`src/rtl/multicycle_controller.sv`:
```
// multicycle_controller: multicycle CPU control FSM (clk, reset, opcode, zero, mem_ready -> datapath controls, state, instr_done, illegal_op, retired_count)
module multicycle_controller (
  input  logic        clk,
  input  logic        reset,
  input  logic [5:0]  opcode,
  input  logic        zero,
  input  logic        mem_ready,
  output logic        pc_write,
  output logic        pc_write_cond,
  output logic        ir_write,
  output logic        mem_read,
  output logic        mem_write,
  output logic        reg_write,
  output logic        reg_dst,
  output logic        memto_reg,
  output logic        alu_src_a,
  output logic [1:0]  alu_src_b,
  output logic [1:0]  alu_op,
  output logic [1:0]  pc_source,
  output logic [3:0]  state,
  output logic        instr_done,
  output logic        illegal_op,
  output logic [15:0] retired_count
);
  localparam logic [5:0] OP_R = 6'b000000, OP_LW = 6'b100011, OP_SW = 6'b101011,
                         OP_BEQ = 6'b000100, OP_J = 6'b000010, OP_ADDI = 6'b001000;
  typedef enum logic [3:0] {
    IDLE = 4'd0, FETCH = 4'd1, DECODE = 4'd2, MEM_ADDR = 4'd3, MEM_READ = 4'd4,
    MEM_WB = 4'd5, MEM_WRITE = 4'd6, EXECUTE = 4'd7, ALU_WB = 4'd8, BRANCH = 4'd9,
    JUMP = 4'd10, ADDI_EX = 4'd11, ADDI_WB = 4'd12
  } state_t;
  state_t cur;
  logic unused_zero;
  assign unused_zero = zero;
  assign state = cur;
  always_ff @(posedge clk)
    if (reset) begin
      cur <= IDLE;
      retired_count <= '0;
    end else begin
      if (instr_done) retired_count <= retired_count + 16'd1;
      case (cur)
        IDLE:      cur <= FETCH;
        FETCH:     cur <= mem_ready ? DECODE : FETCH;
        DECODE:    cur <= (opcode == OP_LW || opcode == OP_SW) ? MEM_ADDR :
                          opcode == OP_R    ? EXECUTE :
                          opcode == OP_BEQ  ? BRANCH  :
                          opcode == OP_J    ? JUMP    :
                          opcode == OP_ADDI ? ADDI_EX : FETCH;
        MEM_ADDR:  cur <= opcode == OP_SW ? MEM_WRITE : MEM_READ;
        MEM_READ:  cur <= mem_ready ? MEM_WB : MEM_READ;
        MEM_WRITE: cur <= mem_ready ? FETCH : MEM_WRITE;
        EXECUTE:   cur <= ALU_WB;
        ADDI_EX:   cur <= ADDI_WB;
        default:   cur <= FETCH;
      endcase
    end
  assign mem_read      = cur == FETCH || cur == MEM_READ;
  assign ir_write      = cur == FETCH && mem_ready;
  assign pc_write      = (cur == FETCH && mem_ready) || cur == JUMP;
  assign pc_write_cond = cur == BRANCH;
  assign mem_write     = cur == MEM_WRITE;
  assign reg_write     = cur == MEM_WB || cur == ALU_WB || cur == ADDI_WB;
  assign reg_dst       = cur == ALU_WB;
  assign memto_reg     = cur == MEM_WB;
  assign alu_src_a     = cur inside {MEM_ADDR, EXECUTE, BRANCH, ADDI_EX};
  assign alu_src_b     = cur == FETCH ? 2'b01 : cur == DECODE ? 2'b11 :
                         (cur == MEM_ADDR || cur == ADDI_EX) ? 2'b10 : 2'b00;
  assign alu_op        = cur == EXECUTE ? 2'b10 : cur == BRANCH ? 2'b01 : 2'b00;
  assign pc_source     = cur == BRANCH ? 2'b01 : cur == JUMP ? 2'b10 : 2'b00;
  assign instr_done    = cur inside {MEM_WB, ALU_WB, BRANCH, JUMP, ADDI_WB} ||
                         (cur == MEM_WRITE && mem_ready);
  assign illegal_op    = cur == DECODE && !(opcode inside {OP_R, OP_LW, OP_SW, OP_BEQ, OP_J, OP_ADDI});
endmodule

```
`config.mk`:
```
export PLATFORM = asap7
export DESIGN_NAME = multicycle_controller
export DESIGN_NICKNAME = d
export VERILOG_FILES = /design/src/rtl/multicycle_controller.sv
export SDC_FILE = /design/constraint.sdc
export NUM_CORES = 1
export LEC_CHECK = 0
export ABC_AREA = 1
export CORE_ASPECT_RATIO = 1.4
export CORE_MARGIN = 0.75
export CORE_UTILIZATION = 40
export CORNER = BC
export CTS_CLUSTER_SIZE = 24
export DETAILED_ROUTE_END_ITERATION = 10
export DONT_BUFFER_PORTS = 1
export GPL_ROUTABILITY_DRIVEN = 0
export PLACE_DENSITY = 0.65
export SLEW_MARGIN = 20
export SYNTH_ARGS = -nofsm -noshare
export SYNTH_HDL_FRONTEND = slang
export SYNTH_SLANG_ARGS = --single-unit
```
`constraint.sdc`:
```
# times in ps, capacitances in fF
create_clock -name clk -period 574 [get_ports clk]
set_input_delay 57.4 -clock clk [delete_from_list [all_inputs] [get_ports clk]]
set_output_delay 57.4 -clock clk [all_outputs]
set_load 1 [all_outputs]
```
# --- After elaboration in Yosys (flattened, before gate mapping) ---
# Index checks and enable logic that the tools add are counted.
word_totals:
  inputBits: 10
  reg_bits: 20
  wordCells: 52
  out_inout_bits: 37
op_classes:
  n_eq_ne: 17
  reduce_logical: 15
  n_addsub: 1
  muxes: 17
op_table:
  columns: ["op", "n"]
  rows:
  - ["$pmux W4 S7", 1]
  - ["$eq A4 B4 Y1 const B", 5]
  - ["$mux W4", 5]
  - ["$add A16 B1 Y16 const B", 1]
  - ["$eq A4 B3 Y1 const B", 4]
  - ["$mux W2", 8]
  - ["$eq A6 B6 Y1 const B", 2]
  - ["$eq A4 B2 Y1 const B", 2]
  - ["$logic_or A1 B1 Y1", 7]
  - ["$eq A6 B2 Y1 const B", 1]
  - ["$eq A6 B3 Y1 const B", 1]
  - ["$eq A6 B4 Y1 const B", 1]
  - ["$logic_not A6 Y1", 1]
  - ["$reduce_bool A6 Y1", 1]
  - ["$reduce_bool A5 Y1", 1]
  - ["$eq A4 B1 Y1 const B", 1]
  - ["$reduce_bool A4 Y1", 1]
  - ["$logic_and A1 B1 Y1", 3]
  - ["$mux W3", 1]
  - ["$mux W1", 2]
  - ["$logic_not A1 Y1", 1]

# --- Longest topological paths before layout ---
# Gate-level depths: netlist (run 1).
logic_depth:
  word_depth: 7
  mapped_depth: 10
  ltp_nobuf: 9

# --- Worst setup path before layout (run 1) ---
# OpenSTA, ideal clock, no wires.
synth_timing:
  kind: "input to output"
  start: "input port opcode[3]"
  end: "output port illegal_op"
  required_ps: 516.6
  cell_stages: 6
  arrival_time_ps: 145.1
  setup_slack_ps: 371.5
  path_buffers: 0
  path_cell_list: "INVx1 NAND2x1 OR4x1 NAND2x1 NOR2x1 AND2x2"
synth_between:
  elab_chain_len: 4
  elab_cells_between_ends: 9
  cone_classes: "eq/ne: 5; reduce/logical: 4"
synth_rtl:
  columns: ["item", "line", "source"]
  rows:
  - ["start, declared", "5", "input logic [5:0] opcode,"]
  - ["$eq A6 B6 Y1, or another cell as far along", "73", "assign illegal_op = cur == DECODE && !(opcode inside {OP_R, OP_LW, OP_SW, OP_BEQ, OP_J, OP_ADDI});"]
  - ["$reduce_bool A6 Y1 (*)", "73", null]
  - ["$logic_not A1 Y1 (*)", "73", null]
  - ["$logic_and A1 B1 Y1 (*)", "73", null]
  - ["end, declared", "22", "output logic illegal_op,"]
# Mark *: on every way between the ends. The rest lies on a longest branch, timed or not.

# --- Worst setup path after layout (run 1) ---
layout_timing:
  start: "register cur[1], in the netlist state[1]"
  end: "output port illegal_op"
layout_between:
  elab_chain_len: 2
layout_rtl:
  columns: ["item", "line", "source"]
  rows:
  - ["start, declared", "32", "state_t cur;"]
  - ["start signal, assigned", "44", "FETCH: cur <= mem_ready ? DECODE : FETCH;"]
  - ["start signal, assigned", "45", "DECODE: cur <= (opcode == OP_LW || opcode == OP_SW) ? MEM_ADDR :"]
  - ["start signal, assigned", "50", "MEM_ADDR: cur <= opcode == OP_SW ? MEM_WRITE : MEM_READ;"]
  - ["$eq A4 B2 Y1", "73", null]
  - ["$logic_and A1 B1 Y1", "73", null]
# Every way passes these cells.

==> impl_metrics.tcl, run 1 <==
set metrics [dict create \
    hpwl_um 301 \
    synthTopCellsByCount "INVx1_ASAP7_75t_R (28), NOR2x1_ASAP7_75t_R (24), NAND2x1_ASAP7_75t_R (21), DFFHQNx1_ASAP7_75t_R (20), AND2x2_ASAP7_75t_R (14)" \
    design.die.area_sq_um 80.5 \
    fin_setup_tns_ps 0 \
    final_cells 254 \
    drt_iter0_markers 18 \
    first_global_vias 1461 \
    timing.final.hold_violations 0 \
    powerDensity_nw_per_um2 3750 \
    synth_largest_type_area_fraction 0.262 \
    timing_worst_slew_pin_value_ps 87.3 \
    worstPathRequired_ps 517 \
    average_instance_area_after_synthesis_sq_um 0.115 \
    core.rowCount 32 \
    cts-root-buf "BUFx2_ASAP7_75t_R" \
    postCtsResizedCells 0 \
    buffer_ports.inserted 0 \
    topRoutingLayerUsed "M5" \
    wl_m4_um 32 \
    post-cts-setup-buffers 0 \
    sequential_to_total_area_share_from_yosys_stat 0.262 \
    clockBufferDepth 2 \
    critical_path.max_fanout 6 \
    placed_cell_area_sq_um 23.2 \
    yosys-top-cells-area "DFFHQNx1_ASAP7_75t_R (26%), NOR2x1_ASAP7_75t_R (9.4%), NAND2x1_ASAP7_75t_R (8.3%)" \
    diodes 0 \
    outcome "completed" \
    finish.net_count 202 \
    m2_layer_wirelength_in_the_final_routing_um 121 \
    yosys_register_bits 20 \
    slew_viol_final 0 \
    tritoncts "built" \
    setup_repair_after_global_routing_missed_its_margin "no" \
    setup-violations-final 0 \
    min_path_type "in2reg" \
    drt_pre_antenna_iters 2 \
    floorplan.initialDensity 0.411 \
    htreeDepth 1 \
    post_cts_hold_buffers 0 \
    grtUsageTotal 0.0578 \
    holdWs_ps 15.4 \
    ios 47 \
    yosys_warnings 1 \
    clkTransAtPathRegs_ps 23 \
    detail-route-antenna-nets 0 \
    crit_arrival_ps 196 \
    total_power_mw 0.0878 \
    numCtsBuffers 3 \
    post_synth_num_cell_types 31 \
    routedWlPerCell_um 1.40 \
    clock.fmax_ghz 3.95 \
    vdd.ir_drop.worst_mv 0.910 \
    clock_latency_reported_for_the_late_side_of_the_worst_skew_pair_ps 33 \
    leakage_nw 13.4 \
    dr_total_vias 1443 \
    syn_area_sq_um 22.2 \
    layout-drive-gt1-share 0.232 \
    timing.final.crit_period_ps 253 \
    post-route-drc-count 0 \
    synth_top_area_cell "DFFHQNx1_ASAP7_75t_R" \
    syn-num-nets 204 \
    timing.slew.headroom 0.727 \
    final_cell_area_sq_um 23.4 \
    grt_remaining_overflow 0 \
    detail_route.vias_per_cell 5.68 \
    fin_crit_sh 0.441 \
    setup.worst_path.class "reg2out" \
    die_w_um 7.80 \
    grt_start_max_net_pins 15 \
    postRouteWirelength_um 356 \
    clock_sinks 20 \
    layout.filler_cells 309 \
    m3RoutedLength_um 182 \
    async_flop_share 0 \
    cap_violations 0 \
    synthToLayoutAreaGrowth_pct 5.11 \
    setup.worst_path.end_class "output port" \
    fin_skew_ps 2.08 \
    placed_cells_incl_taps 251 \
    die-height_um 10.3 \
    grt_pass1_wl_um 609 \
    core-area_sq_um 54.1 \
    postSynth.topFlopCell "DFFHQNx1_ASAP7_75t_R" \
    cell_with_the_most_instances_after_synthesis "INVx1_ASAP7_75t_R" \
    crit_path_start_kind "flip-flop" \
    synthesis.instances 194 \
]
[flip-flops by register name (all words and copies together), names as in the netlist]
signal         cells
state              4
retired_count     16
[per-layer routing]
layer,vias to the layer above,GRT usage
M1,599,-
M2,738,0.107
M3,74,0.128
M4,32,0.0203
M5,0,0.0225
M6,0,0
M7,-,0
[cell usage in the layout (no fill, tap or decap), drive strengths merged, types with 3 or more instances in the layout]
cell / Yosys / routed
OAI21: 11 / 11
AOI21: 9 / 9
AO21: 12 / 12
DFFHQN: 20 / 20
NAND3: 4 / 4
BUF: 7 / 3
OR4: 3 / 3
AND2: 14 / 14
NAND2: 26 / 26
NOR2: 30 / 30
OA21: 5 / 5
AND3: 10 / 10
INV: 35 / 35
[where the power goes]
part | total (mW) | internal (mW) | switching (mW) | leakage (nW)
combinational | 0.0116 | 0.00446 | 0.00710 | 9.98
clock | 0.0226 | 0.00717 | 0.0154 | 0.130
sequential | 0.0536 | 0.0526 | 0.00103 | 3.29
total | 0.0878 | 0.0642 | 0.0235 | 13.4
[worst max-delay path, cell delays in order (launching register included)]
cell                  delay (ps)
DFFHQNx1_ASAP7_75t_R          69
NOR2x2_ASAP7_75t_R            27
AND2x2_ASAP7_75t_R            27
INVx1_ASAP7_75t_R             11
NOR2x1_ASAP7_75t_R             9
AND2x2_ASAP7_75t_R            16
[area by class of cell]
type                       count  area (sq um)  share of cell area
inverter                      35          1.75              0.0749
multi-input combinational    132          13.7               0.586
tap                           64          1.87              0.0799
clock buffer                   3         0.219             0.00936
sequential                    20          5.83               0.250
[worst paths after layout]
path                            end               from  slack (ps)  depth (start not counted)
setup / recovery         illegal_op           state[1]         321                          5
hold / removal    retired_count[11]              reset          15                          1
setup reg to reg   retired_count[9]           state[1]         353                          7
hold reg to reg   retired_count[13]  retired_count[13]          40                          1
[cell families (layout without fill, tap and decap cells)]
kind of cell | after synthesis | in the layout | share of synthesized area
flops | 20 | 20 | 0.262
simple gates | 91 | 91 | 0.412
compound gates | 40 | 40 | 0.197
buf+inv | 42 | 38 | 0.121
xor+xnor | 1 | 1 | 0.00721
[per-stage QoR]
| step | utilization | setup WS (ps) |
|---|---|---|
| 2_1_floorplan | - | 372 |
| 3_5_place_dp | 0.428 | 351 |
| 6_report | 0.432 | 321 |
| 3_3_place_gp | 0.428 | 351 |
| 4_1_cts | 0.432 | 320 |
| 5_1_grt | 0.432 | 313 |
(Power assumes the default switching activity.)
==> run 2, diff against run 1 <==
- PLACE_DENSITY: 0.65 -> 0.67
- clock period: 574 -> 210 ps (I/O delays scaled with it)
==> run 2 against run 1 <==
- register-to-register slack got worse by 340 ps
- non-clock buffer count rose by 16
- cell count rose by 6.7%
==> impl_metrics.tcl, run 2 (synthesized netlist as in run 1, its figures left out) <==
set metrics [dict create \
    postRouteWirelength_um 373 \
    fin_skew_ps 2.28 \
    grtUsageTotal 0.0595 \
    timing.final.hold_violations 0 \
    final_cell_mix "INVx1_ASAP7_75t_R (28), NOR2x1_ASAP7_75t_R (22), NAND2x1_ASAP7_75t_R (21), DFFHQNx1_ASAP7_75t_R (17)" \
    cap_violations 0 \
    grt_start_max_net_pins 13 \
    design.die.area_sq_um 80.5 \
    drt_iter0_markers 22 \
    final_cell_area_sq_um 25.2 \
    post-route-drc-count 0 \
    grt_pass1_wl_um 625 \
    fin_crit_sh 0.962 \
    grt_remaining_overflow 0 \
    final_core_util 0.465 \
    setup-violations-final 0 \
    tritoncts "built" \
    vdd.ir_drop.worst_mv 2.07 \
    placed_cells_incl_taps 257 \
    holdWs_ps 1.80 \
    floorplan.initialDensity 0.411 \
    dr_total_vias 1527 \
    largest_register_ffs 16 \
    startpoint "state[2]" \
    outcome "completed" \
    first_global_vias 1514 \
    regToRegStartpoint "state[2]" \
    setup.worst_path.class "reg2out" \
    timing.slew.headroom 0.718 \
    crit_path_start_kind "flip-flop" \
    detail-route-antenna-nets 0 \
    ios 47 \
    routedWlPerCell_um 1.38 \
    timing.final.ws_setup_ps 7.98 \
    die_w_um 7.80 \
    m3RoutedLength_um 200 \
    min_path_type "in2reg" \
    diodes 0 \
    core-area_sq_um 54.1 \
    total_power_mw 0.261 \
    layout-drive-gt1-share 0.319 \
    cp-endpoint "instr_done" \
    core.rowCount 32 \
    fin_setup_tns_ps 0 \
    buffer_ports.inserted 0 \
    clock_sinks 20 \
    worstPathRequired_ps 189 \
    drt_pre_antenna_iters 2 \
    final_cells 271 \
    regMostFlops "retired_count" \
    clkTransAtPathRegs_ps 26 \
    timing_worst_slew_pin_value_ps 90.4 \
    cts-root-buf "BUFx2_ASAP7_75t_R" \
    hpwl_um 302 \
    crit_arrival_ps 181 \
    clock_latency_reported_for_the_late_side_of_the_worst_skew_pair_ps 34 \
    m2_layer_wirelength_in_the_final_routing_um 119 \
    numCtsBuffers 3 \
    critical_path.max_fanout 8 \
    dpl_worst_slack_ps 6.29 \
    layout.cells.most_common "INVx1_ASAP7_75t_R" \
    die-height_um 10.3 \
    setup.worst_path.end_class "output port" \
    r2r_slack_ps 14 \
    synthToLayoutAreaGrowth_pct 13.2 \
    reg2reg_to "retired_count[13]" \
    number_of_cell_instances_on_the_worst_register_to_register_path 10 \
    powerDensity_nw_per_um2 10400 \
    leakage_nw 15.9 \
    htreeDepth 1 \
    wl_m4_um 34 \
    timing.final.crit_period_ps 202 \
    setup_repair_after_global_routing_missed_its_margin "no" \
    clockBufferDepth 2 \
    clock.fmax_ghz 4.95 \
    slew_viol_final 0 \
    placed_cell_area_sq_um 23.7 \
    detail_route.vias_per_cell 5.63 \
    finish.net_count 218 \
]
-- run 2: cell types whose count changed in the layout (fill, tap and decap cells not counted), moves of 2 or more --
cell / change
AND2x2_ASAP7_75t_R: -2
AND2x4_ASAP7_75t_R: +2
BUFx2_ASAP7_75t_R: +3
BUFx3_ASAP7_75t_R: +12
DFFHQNx1_ASAP7_75t_R: -3
DFFHQNx2_ASAP7_75t_R: +3
NOR2x1_ASAP7_75t_R: -2
NOR2x2_ASAP7_75t_R: +2
-- run 2: power by group --
part	total (mW)	switching, mW	internal, mW	leakage, nW
sequential	0.146	0.00178	0.144	3.42
clock	0.0774	0.0464	0.0309	0.217
combinational	0.0382	0.0227	0.0154	12.2
total	0.261	0.0710	0.190	15.9
-- run 2: worst max-delay path, cell delays in order (launching register included) --
cell	delay (ps)
DFFHQNx2_ASAP7_75t_R	58
INVx5_ASAP7_75t_R	13
NAND2x2_ASAP7_75t_R	10
NOR2x2_ASAP7_75t_R	12
NOR2x2_ASAP7_75t_R	12
NAND3x2_ASAP7_75t_R	19
BUFx6f_ASAP7_75t_R	20
-- run 2: worst min-delay path by stage --
| stage | from | cells past startpoint | slack (ps) | endpoint |
|---|---|---|---|---|
| after floorplan | reset | 2 | 31 | retired_count[5] |
| after global placement | reset | 1 | 17 | retired_count[6] |
| after detailed placement | reset | 1 | 17 | retired_count[11] |
| after CTS | opcode[5] | 3 | 2 | state[1] |
| after global routing | opcode[2] | 3 | 2 | state[3] |
| final | opcode[5] | 3 | 2 | state[1] |
-- run 2: timing repair --
action / 4_1_cts / 5_1_grt
pin swaps: 0 / 3
gates resized for setup: 1 / 8
setup endpoints to repair: 2 / 2
setup buffers: 0 / 7
endpoints found under the hold margin: 8 / 0
hold buffers: 3 / 0
-- run 2: area by class of cell --
cell class	count	area (sq um)
fill	297	28.9
inverter	35	1.75
timing repair buffer	16	1.41
tap	64	1.87
clock buffer	4	0.335
sequential	20	5.88
multi-input combinational	132	13.9
-- run 2: per-layer routing --
| metal | up-vias | part of all wire | global-route usage |
|---|---|---|---|
| M3 | 79 | 0.54 | 0.135 |
| M5 | 0 | 0.051 | 0.0209 |
| M4 | 33 | 0.091 | 0.0187 |
| M7 | - | 0 | 0 |
| M2 | 783 | 0.32 | 0.111 |
| M6 | 0 | 0 | 0 |
| M1 | 632 | - | - |
